===== config.mk =====
export PLATFORM = asap7
export DESIGN_NAME = band_energy_detector
export DESIGN_NICKNAME = d
export VERILOG_FILES = /design/src/rtl/band_energy_detector.sv
export SDC_FILE = /design/constraint.sdc
export NUM_CORES = 1
export LEC_CHECK = 0
export ABC_AREA = 1
export BUFFER_PORTS_ARGS = -buffer_cell BUFx2_ASAP7_75t_R
export CAP_MARGIN = 20
export CORE_MARGIN = 1.5
export CORE_UTILIZATION = 48
export CORNER = BC
export CTS_CLUSTER_SIZE = 10
export DETAILED_ROUTE_END_ITERATION = 6
export PLACE_DENSITY = 0.77
export SLEW_MARGIN = 20
export SYNTH_ARGS = -nofsm -noshare
export SYNTH_HDL_FRONTEND = slang
export SYNTH_SLANG_ARGS = --single-unit

===== constraint.sdc =====
# times in ps, capacitances in fF
create_clock -name i_clk -period 387 [get_ports i_clk]
set_clock_uncertainty 15 [all_clocks]
set_input_delay 38.7 -clock i_clk [delete_from_list [all_inputs] [get_ports i_clk]]
set_output_delay 38.7 -clock i_clk [all_outputs]
set_load 3 [all_outputs]

===== src/rtl/band_energy_detector.sv =====
// Per-band absolute-energy accumulator with a serial max-band scan at each window close.
// Optional DETECT_THRESHOLD_EN: detect = (best >= THRESHOLD) instead of (best != 0).
module band_energy_detector #(
    parameter int NUM_FILTERS  = 8,
    parameter int BITS_PER_OUT = 8,
    parameter int WINDOW_LOG2  = 4,
    parameter int THRESHOLD    = 64,
    localparam int ACC_W = BITS_PER_OUT + WINDOW_LOG2,
    localparam int IDX_W = $clog2(NUM_FILTERS)
) (
    input  logic                              i_clk,
    input  logic                              i_rst_n,
    input  logic                              i_sample_valid,
    input  logic [NUM_FILTERS*BITS_PER_OUT-1:0] i_filt_out,
    output logic                              o_valid,
    output logic [IDX_W-1:0]                  o_band,
    output logic [ACC_W-1:0]                  o_energy,
    output logic                              o_detect,
    output logic                              o_overrun,
    output logic                              o_LED
);

    if (NUM_FILTERS < 2 || WINDOW_LOG2 < 1 || THRESHOLD < 0) begin : g_param_check
        $error("band_energy_detector: illegal parameter combination");
    end

    typedef enum logic [1:0] {IDLE, SCAN, REPORT} state_t;

    state_t                 state, state_nxt;
    logic [ACC_W-1:0]       acc      [NUM_FILTERS];
    logic [ACC_W-1:0]       acc_sum  [NUM_FILTERS];
    logic [ACC_W-1:0]       snapshot [NUM_FILTERS];
    logic [WINDOW_LOG2-1:0] cnt;
    logic [IDX_W-1:0]       idx;
    logic [IDX_W-1:0]       best_idx;
    logic [ACC_W-1:0]       best;
    logic                   win_close;

    function automatic logic [BITS_PER_OUT-1:0] abs_val(input logic signed [BITS_PER_OUT-1:0] x);
        // Two's-complement negate; the most negative code lands on 2^(BITS_PER_OUT-1) unsigned.
        return x[BITS_PER_OUT-1] ? (~x + 1'b1) : x;
    endfunction

    function automatic logic detect_fn(input logic [ACC_W-1:0] e);
`ifdef DETECT_THRESHOLD_EN
        return e >= ACC_W'(THRESHOLD);
`else
        return e != '0;
`endif
    endfunction

    always_comb begin
        for (int k = 0; k < NUM_FILTERS; k++) begin
            acc_sum[k] = acc[k] + ACC_W'(abs_val(i_filt_out[k*BITS_PER_OUT +: BITS_PER_OUT]));
        end
    end

    assign win_close = i_sample_valid && (cnt == '1);

    // Accumulate stage: the closing sample is folded into the snapshot while acc restarts at zero.
    always_ff @(posedge i_clk or negedge i_rst_n) begin
        if (!i_rst_n) begin
            cnt       <= '0;
            o_overrun <= 1'b0;
            for (int k = 0; k < NUM_FILTERS; k++) begin
                acc[k]      <= '0;
                snapshot[k] <= '0;
            end
        end else if (i_sample_valid) begin
            cnt <= cnt + 1'b1;
            for (int k = 0; k < NUM_FILTERS; k++) begin
                acc[k] <= win_close ? '0 : acc_sum[k];
            end
            if (win_close) begin
                if (state == IDLE) begin
                    for (int k = 0; k < NUM_FILTERS; k++) begin
                        snapshot[k] <= acc_sum[k];
                    end
                end else begin
                    o_overrun <= 1'b1;
                end
            end
        end
    end

    always_ff @(posedge i_clk or negedge i_rst_n) begin
        if (!i_rst_n) begin
            state <= IDLE;
        end else begin
            state <= state_nxt;
        end
    end

    always_comb begin
        state_nxt = state;
        case (state)
            IDLE:    if (win_close) state_nxt = SCAN;
            SCAN:    if (idx == IDX_W'(NUM_FILTERS - 1)) state_nxt = REPORT;
            REPORT:  state_nxt = IDLE;
            default: state_nxt = IDLE;
        endcase
    end

    // Scan/report stage: strict compare keeps the lowest index on ties.
    always_ff @(posedge i_clk or negedge i_rst_n) begin
        if (!i_rst_n) begin
            idx      <= '0;
            best     <= '0;
            best_idx <= '0;
            o_valid  <= 1'b0;
            o_band   <= '0;
            o_energy <= '0;
            o_detect <= 1'b0;
        end else begin
            o_valid <= 1'b0;
            case (state)
                IDLE: idx <= '0;
                SCAN: begin
                    if (idx == '0 || snapshot[idx] > best) begin
                        best     <= snapshot[idx];
                        best_idx <= idx;
                    end
                    idx <= idx + 1'b1;
                end
                REPORT: begin
                    o_valid  <= 1'b1;
                    o_band   <= best_idx;
                    o_energy <= best;
                    o_detect <= detect_fn(best);
                end
                default: idx <= '0;
            endcase
        end
    end

    assign o_LED = o_detect;

endmodule


# Word-level counts from Yosys, hierarchy flattened
# Cells that the tools add are included.
[word_totals]
regBits = 234
in_bits = 67
output_inout_bits = 19
word_cells = 95
[op_classes]
n_addsub = 18
n_lt_le_gt_ge = 2
eq_ne = 6
muxes = 24
n_bitwise = 10
n_reduce_logical = 9
[ops]
columns = ["operator", "count"]
rows = [
  ["$mux 12", 10],
  ["$add 12x8->12", 8],
  ["$add 8x1->8 const B", 8],
  ["$mux 8", 8],
  ["$not 8->8", 8],
  ["$bmux 12 s3", 1],
  ["$gt 12x12->1", 1],
  ["$reduce_bool 12->1", 1],
  ["$pmux 3 s2", 1],
  ["$reduce_and 3->1", 2],
  ["$add 4x1->4 const B", 1],
  ["$eq 4x4->1 const B", 1],
  ["$ge 4x4->1 const B", 1],
  ["$mux 2", 2],
  ["$ne 2x2->1 const B", 2],
  ["$not 3->4", 1],
  ["$pmux 2 s2", 1],
  ["$reduce_and 2->1", 2],
  ["$add 3x1->3 const B", 1],
  ["$eq 3x3->1 const B", 1],
  ["$logic_not 3->1", 1],
  ["$eq 2x1->1 const B", 1],
  ["$eq 2x2->1 const B", 1],
  ["$logic_not 2->1", 1],
  ["other kinds (4)", 4],
]

# Longest topological paths before layout
# Gate-level depths: netlist of run 1.
[logic_depth]
depth_word = 7
mapped_depth = 18
depth_no_buf = 17

# Least setup slack after synthesis of run 1
# OpenSTA, ideal clock, no wires.
[synth_path]
path_type = "flip-flop to flip-flop"
start = "register idx[0]"
end = "register best[9]"
setup_time_ps = 15.0
t_arrival_ps = 283.7
required_ps = 357.0
path_slack_ps = 73.3
stages_incl_launch_ff = 19
n_path_buf = 4
period_less_slack_ps = 313.7
cell_sequence = "DFFASRHQNx1 -> BUFx6f -> INVx4 -> BUFx12f -> BUFx12f -> NOR2x2 -> OAI21x1 -> AOI21x1 -> OAI21x1 -> NAND2x1 -> NOR2x2 -> NAND2x2 -> NOR2x2 -> NAND2x1 -> NAND2x1 -> AOI21x1 -> BUFx3 -> OAI21x1 -> NAND2x2"
[synth_between]
elab_chain_len = 7
elab_cells_between_ends = 8
cone_classes = "order compare: 1; mux: 3; bitwise: 1; reduce/logical: 3"
[synth_rtl]
columns = ["element", "line", "rtl"]
rows = [
  ["start, declared", "34", "logic [IDX_W-1:0] idx;"],
  ["start signal, assigned", "123", "idx <= idx + 1'b1;"],
  ["$not 3->4 (implied by the code)", "119, 120", ""],
  ["$bmux 12 s3", "119, 120", ""],
  ["$mux 12 (implied by the code) (2 in a row)", "119, 120", ""],
  ["$gt 12x12->1", "119", "if (idx == '0 || snapshot[idx] > best) begin"],
  ["$logic_or 1x1->1", "119", ""],
  ["$reduce_and 2->1 (no line)", "--", ""],
  ["end signal, assigned", "120", "best <= snapshot[idx];"],
  ["end, declared", "36", "logic [ACC_W-1:0] best;"],
]
# Several ways; a longest one is shown, not always the timed one. The select of a mux whose other input is x is not followed.
# A chain may end at the register's enable or synchronous reset.

# Worst setup path in the final report of run 1
[layout_path]
start = "register idx[0]"
end = "register best[2]"
# The elaborated chain is that of the path after synthesis.

==> out/metrics.cfg, run 1 <==
[layout]
utilization_pct = 53.8
nNetsFinal = 2605
area_growth_pct = 10.6
final_cell_area_um2 = 307
finalNonFillerCells = 2699
drive_above_1_share_pct = 17.2
diodes = 0

[timing]
worst_slew_pin_slew_ps = 159
finalCritPeriodShare_pct = 97.2
rsz0062_at_grt = false
hold_viol_final = 0
whs_ps = 1.71
max_slew_margin_pct = 50.4
fin_ws_ps = 10.8
fmax_mhz = 2660
period_needed_ps = 376
setup_violations = 0
slew_viol_final = 0
tns_ps = 0

[critical_path]
crit_chain = BUFx24 -> NOR2x1 -> OAI21x1 -> NOR2x1 -> OAI21x1 -> NAND2x1 -> NOR2x2 -> NAND2x2 -> NOR2x2 -> NAND2x2 -> OAI21x1 -> AOI21x1 -> BUFx6f -> NAND2x1 -> NAND2x1
crit_type = flop to flop
reg2reg_to = best[2]
r2r_setup_slack_ps = 11
crit_arrival_ps = 419
cp.buffers_inverters = 2
start_kind = flop
reg2reg_depth = 15
critPathMaxFanout = 70
critPathSlowestCell = DFFASRHQNx1
crit_required_ps = 429
crit_family = simple AND/OR/NAND/NOR gates
slowest_delay_ps = 50
r2r-start = idx[0]
critPathCaptureType = flop

[route]
wl_per_cell_um = 2.11
drc_errors = 0
drt_iter0_drc = 358
drt-pass1-iter-count = 4
wl_mm = 5.70
via_count = 19257
via_per_inst = 7.13
drtAntennaViolNets = 0

[clock_network]
cts.clk_slew.worst_paths_ps = 10
cts_max_level = 1
cts.sinks = 234
tritoncts = done
cts_buffers = 27
insertion_delay_ps = 76
clock_path_buffers = 3
root_buffer = BUFx8

[min_path]
min_to = acc[55]
hold_path.class = primary input to flop
hp-start = i_filt_out[30]
whs_path_depth = 6

[placed_design]
placed_area_um2 = 295
routabilityCongestion = 0.609
dp_slack_ps = 40.3
place_hpwl_mm = 4.39
portBuffers = 85
dp.cells = 2632

[floorplan]
dieArea_um2 = 732
start_util_pct = 48.7
rows = 88
die_y_um = 27.1
fp.coreArea_um2 = 571
ios = 86
die_w_um = 27.1

[synth]
synthAdderAreaFrac_pct = 1.67
synth_area_um2 = 278
seq_area_frac_synth_pct = 31.9
synth_comb_area_leader = simple AND/OR/NAND/NOR gates
syn_area_per_cell_um2 = 0.127
synth_ff_type = DFFASRHQNx1
synth_xor_area_share_pct = 6.35
synthSimpleGateAreaFrac_pct = 26.0
synthArstFlopShare_pct = 100
synth_compound_area_share_pct = 25.7
yosysUniqueCellTypes = 38
synth_warnings = 1
synth-seq-cells = 234
synth_cells = 2195

[grt]
grt_max_degree = 71
groute.usage.overall_pct = 9.28
grt_pass1_wl_mm = 9.05
global_route.overflow_total = 0
grt_pass1_vias = 18003

[job]
drv_cap = 0

[run_status]
status = finished, final reports clean

[pwr]
power_mw = 7.33
p_leak_nw = 163
vdd_drop_max_v = 0.00816
powerDensity_nw_per_um2 = 23900

[state kept, by name (all words and copies together), names as in the netlist]
signal and cells:
acc 96, snapshot 96, best 12, o_energy 12, cnt 4, best_idx 3, idx 3, o_band 3
state 2, o_LED 1, o_overrun 1, o_valid 1
[metal layers]
layer	vias to the layer above	global-route usage (%)	wire, µm
M1	7359	-	-
M2	10695	22.0	2090
M3	1091	19.6	2910
M4	112	1.85	552
M5	0	1.57	148
M6	0	0	0
M7	-	0	0
[final cells by class]
class	count	area (µm²)
Tie cell	234	10.2
Timing Repair Buffer	153	13.1
Fill cell	2838	264
Multi-Input combinational cell	1526	166
Clock inverter	2	0.539
Tap cell	176	5.13
Clock buffer	27	8.22
Sequential cell	234	88.7
Inverter	347	15.3
[power by group]
group | leakage, nW | internal [mW] | switching, mW
clock | 8.63 | 0.615 | 0.386
sequential | 27.3 | 1.50 | 0.425
combinational | 127 | 1.75 | 2.66
total | 163 | 3.87 | 3.47
[cell usage in the layout (no fill, tap or decap), types with 15 or more instances in the layout]
cell	n
OAI22x1	19
DFFASRHQNx1	234
OAI21x1	248
BUFx3	19
NAND3x1	46
NAND2x2	24
FAx1	15
OA21x2	15
TIEHIx1	234
AOI21x1	184
BUFx2	119
NAND2x1	267
XOR2x2	82
XNOR2x2	28
AO22x1	47
BUFx16f	26
NOR2x1	298
AND3x1	18
AND2x2	57
OR2x2	18
INVx1	341
AO21x1	111
[worst max-delay path by stage]
stage	start	cells past startpoint	to	slack, ps
2_1_floorplan	idx[0]	18	best[9]	73
3_3_place_gp	idx[0]	16	best[4]	46
3_5_place_dp	idx[0]	17	best[5]	40
4_1_cts	idx[1]	16	best[4]	35
5_1_grt	idx[0]	15	best[3]	6
6_report	idx[0]	15	best[2]	11
[synthesized netlist by cell type, types with 2 or more instances]
cell type | count | share of area (%)
AND3x1 | 18 | 0.57
NOR2x1 | 299 | 9.4
NOR3x1 | 4 | 0.23
FAx1 | 15 | 1.1
AO21x1 | 111 | 3.5
AOI21x1 | 184 | 7.7
NAND2x2 | 24 | 1.3
BUFx3 | 12 | 0.38
BUFx2 | 59 | 1.5
NOR2x2 | 6 | 0.31
MAJx2 | 12 | 0.57
DFFASRHQNx1 | 234 | 32
NAND3x1 | 46 | 2.7
AND5x1 | 2 | 0.084
BUFx6f | 8 | 0.42
OR2x2 | 18 | 0.57
INVx1 | 342 | 5.4
BUFx4f | 3 | 0.13
INVx2 | 4 | 0.084
AND2x2 | 58 | 1.8
OAI22x1 | 19 | 1.0
OA21x2 | 15 | 0.55
BUFx12f | 4 | 0.38
NAND2x1 | 267 | 8.4
AND4x1 | 7 | 0.26
AOI211x1 | 2 | 0.13
OR3x1 | 4 | 0.13
XNOR2x2 | 28 | 1.6
OR4x1 | 7 | 0.26
XOR2x2 | 82 | 4.7
AO22x1 | 47 | 2.2
OAI21x1 | 248 | 10
[cell families after synthesis]
| group | Yosys count |
|---|---|
| and+or+nand+nor | 760 |
| AOI/OAI and AO/OA | 629 |
| buffers and inverters | 434 |
| DFF | 234 |
| xor gates and xnor gates | 110 |
| adders and majority gates | 27 |
| other | 1 |
[worst reg2reg max path, stage delays in order (launching register included)]
cell and delay, ps:
DFFASRHQNx1 50, BUFx24 28, NOR2x1 72, OAI21x1 12, NOR2x1 21, OAI21x1 16
NAND2x1 18, NOR2x2 14, NAND2x2 13, NOR2x2 11, NAND2x2 13, OAI21x1 11
AOI21x1 11, BUFx6f 27, NAND2x1 20, NAND2x1 9
[what timing repair did]
item,CTS,global route
setup buffers,0,1
resized for setup,0,1
hold buffers,35,0
endpoints found under the setup margin,0,15
endpoints found under the hold margin,105,0
Power figures use the tool's default switching activity.
==> run 2, diff against run 1 <==
--- a/config.mk
+++ b/config.mk
@@ -7,13 +7,12 @@
 export LEC_CHECK = 0
 export ABC_AREA = 1
 export BUFFER_PORTS_ARGS = -buffer_cell BUFx2_ASAP7_75t_R
-export CAP_MARGIN = 20
 export CORE_MARGIN = 1.5
-export CORE_UTILIZATION = 48
+export CORE_UTILIZATION = 28
 export CORNER = BC
 export CTS_CLUSTER_SIZE = 10
 export DETAILED_ROUTE_END_ITERATION = 6
-export PLACE_DENSITY = 0.77
+export PLACE_DENSITY = 0.55
 export SLEW_MARGIN = 20
 export SYNTH_ARGS = -nofsm -noshare
 export SYNTH_HDL_FRONTEND = slang
==> run 2 against run 1 <==
  * Via count fell by 3.3%
  * Routed wire length grew 3.1%
  * Count of clock-buffer cells in the layout did not move
  * Worst hold slack improved by 3.8 ps
  * Fmax increased by 5.2%
  * Global-route usage is 3.4 points lower
  * Sequential cell count unchanged
  * Critical path depth up 1
  * Critical path type unchanged
  * Largest power group unchanged
==> out/metrics.cfg, run 2 (synthesis results as in run 1) <==
[timing]
slew_viol_final = 0  ; unchanged
fmax_mhz = 2800  ; was 2660 MHz
finalCritPeriodShare_pct = 92.4  ; was 97.2%
max_slew_margin_pct = 33.5  ; was 50.4%
period_needed_ps = 358  ; was 376 ps
tns_ps = 0  ; unchanged
rsz0062_at_grt = false  ; unchanged
worst_slew_pin_slew_ps = 213  ; was 159 ps
fin_ws_ps = 29.3  ; was 10.8 ps
setup_violations = 0  ; unchanged
hold_viol_final = 0  ; unchanged

[floorplan]
die_y_um = 34.5  ; was 27.1 µm
die_w_um = 34.5  ; was 27.1 µm
start_util_pct = 28.2  ; was 48.7%
rows = 116  ; was 88
ios = 86  ; unchanged
fp.coreArea_um2 = 986  ; was 571 µm²
dieArea_um2 = 1190  ; was 732 µm²

[grt]
global_route.overflow_total = 0  ; unchanged
groute.usage.overall_pct = 5.90  ; was 9.28%
grt_pass1_vias = 16993  ; was 18,003
grt_max_degree = 77  ; was 71
grt_pass1_wl_mm = 9.16  ; was 9.05 mm

[critical_path]
start_kind = flop  ; unchanged
slowest_delay_ps = 56  ; was 50 ps
crit_end = best[1]  ; was best[2]
crit_arrival_ps = 396  ; was 419 ps
r2r-start = idx[0]  ; unchanged
critPathSlowestCell = DFFASRHQNx1  ; unchanged
reg2reg_to = best[1]  ; was best[2]
crit_chain = BUFx24 -> NOR2x1 -> INVx1 -> AOI21x1 -> NAND2x1 -> AOI21x1 -> NOR2x1 -> NOR2x1 -> NAND2x2 -> NOR2x2 -> NAND2x2 -> OAI21x1 -> AOI21x1 -> BUFx6f -> NAND2x1 -> NAND2x1  ; was BUFx24 -> NOR2x1 -> OAI21x1 -> NOR2x1 -> OAI21x1 -> NAND2x1 -> NOR2x2 -> NAND2x2 -> NOR2x2 -> NAND2x2 -> OAI21x1 -> AOI21x1 -> BUFx6f -> NAND2x1 -> NAND2x1
r2r_setup_slack_ps = 29  ; was 11 ps
reg2reg_depth = 16  ; was 15
critPathMaxFanout = 70  ; unchanged
crit_type = flop to flop  ; unchanged
crit_start = idx[0]  ; unchanged
critPathCaptureType = flop  ; unchanged
crit_required_ps = 425  ; was 429 ps

[layout]
mostFrequentLayoutCells = INVx1, NOR2x1, NAND2x1, OAI21x1  ; unchanged
drive_above_1_share_pct = 16.9  ; was 17.2%
area_growth_pct = 11.3  ; was 10.6%
layout_commonest_cell = INVx1  ; unchanged
diodes = 0  ; unchanged
nNetsFinal = 2598  ; was 2,605
largestRegisters = acc: 96 flops, snapshot: 96 flops  ; unchanged
fillers = 4846  ; was 2,838

[placed_design]
portBuffers = 85  ; unchanged
dp_slack_ps = 43.3  ; was 40.3 ps
place_hpwl_mm = 4.51  ; was 4.39 mm
routabilityCongestion = 0.561  ; was 0.609

[route]
drt-pass1-iter-count = 5  ; was 4
via_count = 18630  ; was 19,257
wl_m4_um = 328  ; was 552 µm
wl_m3_mm = 2.74  ; was 2.91 mm
drt_iter0_drc = 326  ; was 358
drc_errors = 0  ; unchanged
via_per_inst = 6.64  ; was 7.13
drt-m2-wl_mm = 2.69  ; was 2.09 mm
drtAntennaViolNets = 0  ; unchanged
wl_per_cell_um = 2.09  ; was 2.11 µm
wl_mm = 5.87  ; was 5.70 mm

[clock_network]
cts.sinks = 234  ; unchanged
cts_resized = 0  ; unchanged
insertion_delay_ps = 74  ; was 76 ps
cts_max_level = 1  ; unchanged
cts.clk_slew.worst_paths_ps = 10  ; about the same
tritoncts = done  ; unchanged
clock_path_buffers = 3  ; unchanged
cts_buffers = 27  ; unchanged
root_buffer = BUFx8  ; unchanged

[pwr]
vdd_drop_max_v = 0.00716  ; was 0.00816 V
powerDensity_nw_per_um2 = 23500  ; was 23,900 nW/µm²
p_leak_nw = 162  ; was 163 nW
power_mw = 7.26  ; was 7.33 mW

[job]
drv_cap = 0  ; unchanged

[min_path]
whs_path_depth = 5  ; was 6
hold_path.class = primary input to flop  ; unchanged
hp-start = i_filt_out[17]  ; was i_filt_out[30]

[run_status]
status = finished, final reports clean  ; unchanged

[run 2: where the power goes]
group / internal (mW) / total (mW) / switching, mW / leakage, nW
combinational: 1.74 / 4.36 / 2.63 / 127
clock: 0.604 / 0.981 / 0.377 / 8.37
sequential: 1.50 / 1.92 / 0.411 / 27.3
total: 3.84 / 7.26 / 3.42 / 162
[run 2: how the worst min path moves through the flow]
| stage | end | slack [ps] |
|---|---|---|
| final | acc[61] | 6 |
| after global placement | acc[79] | 24 |
| after detailed placement | acc[38] | 24 |
| after floorplan | acc[0] | 7 |
| after global routing | acc[50] | 5 |
| after CTS | acc[61] | 0.008 |
[run 2: cell type report]
type,instances,area [µm²],area share [%]
timing repair buffer,146,12.3,3.98
clock buffer,27,8.22,2.66
multi-input combinational,1526,166,53.6
tie,234,10.2,3.31
clock inverter,1,0.102,0.0330
sequential,234,88.7,28.7
tap,291,8.49,2.74
inverter,347,15.3,4.95
[run 2: stage by stage]
stage / cell area [µm²] / cells / hold slack (ps) / util, %
finish: 309 / 2806 / 5.52 / 31.4
global route: 309 / 2806 / 4.61 / 31.4
CTS: 309 / 2806 / 0.00845 / 31.4
detailed placement: 299 / 2745 / 24.4 / 30.3
global placement: 299 / 2745 / 24.2 / 30.3
floorplan: 288 / 2428 / 6.80 / -
[run 2: critical path, delay by kind of cell (launching register included)]
kind                   cells  cell delay (ps)
AO/OA/AOI/OAI              4               43
buffers and inverters      3               79
AND/OR/NAND/NOR            9              124
flip-flops                 1               56
[run 2: repair_timing]
item,CTS,global route
setup endpoints to repair,0,0
setup buffers,0,0
endpoints found under the hold margin,93,0
hold buffers,33,0
[run 2: metal layers]
metal / track usage [%] / up-vias / part of all wire, %
M7: 0 / - / 0
M6: 0 / 0 / 0
M5: 0.911 / 0 / 1.9
M4: 0.961 / 79 / 5.6
M3: 11.3 / 568 / 47
M2: 15.5 / 10639 / 46
M1: - / 7344 / -
==> run 3, diff against run 2 <==
--- a/config.mk
+++ b/config.mk
@@ -8,11 +8,11 @@
 export ABC_AREA = 1
 export BUFFER_PORTS_ARGS = -buffer_cell BUFx2_ASAP7_75t_R
 export CORE_MARGIN = 1.5
-export CORE_UTILIZATION = 28
+export CORE_UTILIZATION = 63
 export CORNER = BC
 export CTS_CLUSTER_SIZE = 10
 export DETAILED_ROUTE_END_ITERATION = 6
-export PLACE_DENSITY = 0.55
+export PLACE_DENSITY = 0.83
 export SLEW_MARGIN = 20
 export SYNTH_ARGS = -nofsm -noshare
 export SYNTH_HDL_FRONTEND = slang
==> run 3 against run 2 <==
  * Non-clock buffer count increased by 11
  * Sequential share of layout area increased by 0.44 points
  * First-iteration DRC count increased by 11%
  * Count of clock-buffer cells in the layout increased by 17
  * Largest cell class unchanged
  * Largest power group unchanged
  * Sequential power barely moved
  * Core utilization up 39 points
  * Power decreased by 2.4%
  * Fmax down 2.3%
  * Worst hold slack worse by 2.6 ps
==> out/metrics.cfg, run 3 (synthesis results as in run 1) <==
[layout]
area_growth_pct = 9.60  ; was 11.3%
finalNonFillerCells = 2697  ; was 2,806
ff_latch_area_um2 = 88.7  ; unchanged
diodes = 0  ; unchanged
drive_above_1_share_pct = 17.8  ; was 16.9%
multiInputGateArea_um2 = 166  ; unchanged
layout_commonest_cell = INVx1  ; unchanged
largestRegisters = acc: 96 flops, snapshot: 96 flops  ; unchanged
mostFrequentLayoutCells = INVx1, NOR2x1, NAND2x1, OAI21x1  ; unchanged
nNetsFinal = 2611  ; was 2,598
fillers = 2271  ; was 4,846

[pwr]
pwr-share-seq_pct = 27.2  ; was 26.4%
netSwitchingFraction_pct = 47.8  ; was 47.1%
vdd_drop_max_v = 0.00881  ; was 0.00716 V
p_leak_nw = 160  ; was 162 nW
power_frac_comb_pct = 61.8  ; was 60.1%
p_int_mw = 3.69  ; was 3.84 mW
powerDensity_nw_per_um2 = 23300  ; was 23,500 nW/µm²
switchingPower_mw = 3.39  ; was 3.42 mW
clockPowerShare_pct = 11.0  ; was 13.5%

[timing]
tns_ps = 0  ; unchanged
worst_slew_pin_slew_ps = 212  ; was 213 ps
slew_viol_final = 0  ; unchanged
finalCritPeriodShare_pct = 94.6  ; was 92.4%
max_slew_margin_pct = 33.6  ; was 33.5%
rsz0062_at_grt = false  ; unchanged
setup_violations = 0  ; unchanged
fmax_mhz = 2730  ; was 2800 MHz
hold_viol_final = 0  ; unchanged
period_needed_ps = 366  ; was 358 ps

[grt]
global_route.overflow_total = 0  ; unchanged
grt_pass1_vias = 17876  ; was 16,993
top_usage_layer = M2  ; unchanged
grt_max_degree = 71  ; was 77
gr-usage-m3_pct = 24.0  ; was 11.3%
groute.usage.overall_pct = 11.3  ; was 5.90%
grt_use_m2_pct = 27.1  ; was 15.5%
grt_pass1_wl_mm = 8.82  ; was 9.16 mm
use_m4_pct = 1.82  ; was 0.961%

[critical_path]
reg2reg_depth = 15  ; was 16
cp.buffers_inverters = 2  ; was 3
critPathCaptureType = flop  ; unchanged
crit_family = simple AND/OR/NAND/NOR gates  ; unchanged
crit_chain = BUFx24 -> NOR2x1 -> OAI21x1 -> AOI21x1 -> OAI21x1 -> NAND2x1 -> NOR2x2 -> NAND2x2 -> NOR2x2 -> NAND2x1 -> NAND2x1 -> AOI21x1 -> BUFx6f -> OAI21x1 -> NAND2x2  ; was BUFx24 -> NOR2x1 -> INVx1 -> AOI21x1 -> NAND2x1 -> AOI21x1 -> NOR2x1 -> NOR2x1 -> NAND2x2 -> NOR2x2 -> NAND2x2 -> OAI21x1 -> AOI21x1 -> BUFx6f -> NAND2x1 -> NAND2x1
slowest_delay_ps = 57  ; was 56 ps
crit_required_ps = 432  ; was 425 ps
r2r_setup_slack_ps = 21  ; was 29 ps
r2r-start = idx[0]  ; unchanged
reg2reg_to = best[8]  ; was best[1]
crit_start = idx[0]  ; unchanged
critPathSlowestCell = DFFASRHQNx1  ; unchanged
start_kind = flop  ; unchanged
critPathMaxFanout = 70  ; unchanged
crit_type = flop to flop  ; unchanged
crit_arrival_ps = 411  ; was 396 ps

[min_path]
min_to = acc[13]  ; was acc[61]
whs_path_depth = 6  ; was 5
hp-start = i_filt_out[49]  ; was i_filt_out[17]
hold_path.class = primary input to flop  ; unchanged

[clock_network]
cts_resized = 0  ; unchanged
cts.clk_slew.worst_paths_ps = 12  ; was 10 ps
insertion_delay_ps = 78  ; was 74 ps
clock_path_buffers = 3  ; unchanged
cts_buffers = 29  ; was 27
cts_max_level = 1  ; unchanged
cts.sinks = 234  ; unchanged
root_buffer = BUFx4  ; was BUFx8
tritoncts = done  ; unchanged

[route]
drt-pass1-iter-count = 4  ; was 5
drt_iter0_drc = 363  ; was 326
drc_errors = 0  ; unchanged
via_per_inst = 7.16  ; was 6.64
via_count = 19306  ; was 18,630
wl_mm = 5.48  ; was 5.87 mm
wl_per_cell_um = 2.03  ; was 2.09 µm
drtAntennaViolNets = 0  ; unchanged

[job]
drv_cap = 0  ; unchanged

[floorplan]
ios = 86  ; unchanged
dieArea_um2 = 576  ; was 1190 µm²
start_util_pct = 63.8  ; was 28.2%
die_y_um = 24.0  ; was 34.5 µm
rows = 77  ; was 116
fp.coreArea_um2 = 436  ; was 986 µm²
die_w_um = 24.0  ; was 34.5 µm

[placed_design]
dp.cells = 2611  ; was 2,745
place_hpwl_mm = 4.30  ; was 4.51 mm
routabilityCongestion = 0.606  ; was 0.561
portBuffers = 85  ; unchanged

[run_status]
status = finished, final reports clean  ; unchanged

run 3: stage by stage:
step / instance area, µm² / total power, mW / setup slack [ps] / utilization (%) / hold slack (ps)
2_1_floorplan: 288 / 5.83 / 73.3 / - / 6.80
3_3_place_gp: 295 / 6.20 / 42.2 / 67.6 / 24.4
3_5_place_dp: 295 / 6.28 / 33.7 / 67.6 / 24.4
4_1_cts: 304 / 7.06 / 31.2 / 69.9 / 0.316
5_1_grt: 305 / 7.32 / 15.9 / 69.9 / 1.15
6_report: 305 / 7.08 / 21.0 / 69.9 / 2.97
run 3: worst reg2reg max path, delay by kind of cell, from the launching register on:
kind	cells	stage delay, ps
AO/OA/AOI/OAI	5	85
flip-flops	1	57
AND/OR/NAND/NOR	8	133
buffers and inverters	2	61
run 3: routing by layer:
metal  part of all wire [%]  routed length (µm)
M5                      2.6                 145
M7                        0                   0
M3                       52                2830
M2                       35                1940
M6                        0                   0
M4                       10                 560
run 3: power groups by stage:
| stage | Sequential, mW | Combinational, mW | Clock (mW) |
|---|---|---|---|
| after detailed placement | 1.94 | 4.34 | 0 |
| final | 1.93 | 4.38 | 0.780 |
| after global placement | 1.93 | 4.27 | 0 |
| after CTS | 1.92 | 4.36 | 0.784 |
| after global routing | 1.95 | 4.55 | 0.814 |
| after floorplan | 1.85 | 3.98 | 0 |
run 3: final cells by class:
class / count / area share (%)
multi-input cells: 1526 / 54.5
flip-flops and latches: 234 / 29.1
inverters: 347 / 5.02
repair buffers: 157 / 4.27
tie cells: 234 / 3.36
clock buffers: 44 / 2.26
well taps: 154 / 1.47
clock inverters: 1 / 0.0239
run 3: repair_timing:
action	CTS	global route
endpoints found under the setup margin	0	0
hold endpoints to repair	145	3
setup buffers	0	0
hold buffers	39	2
run 3: worst max-delay path by stage:
stage / to / slack (ps) / depth (start not counted)
final: best[8] / 21 / 15
after global routing: best[7] / 16 / 17
after CTS: best[7] / 31 / 17
after detailed placement: best[8] / 34 / 17
after global placement: best[9] / 42 / 17
after floorplan: best[9] / 73 / 18
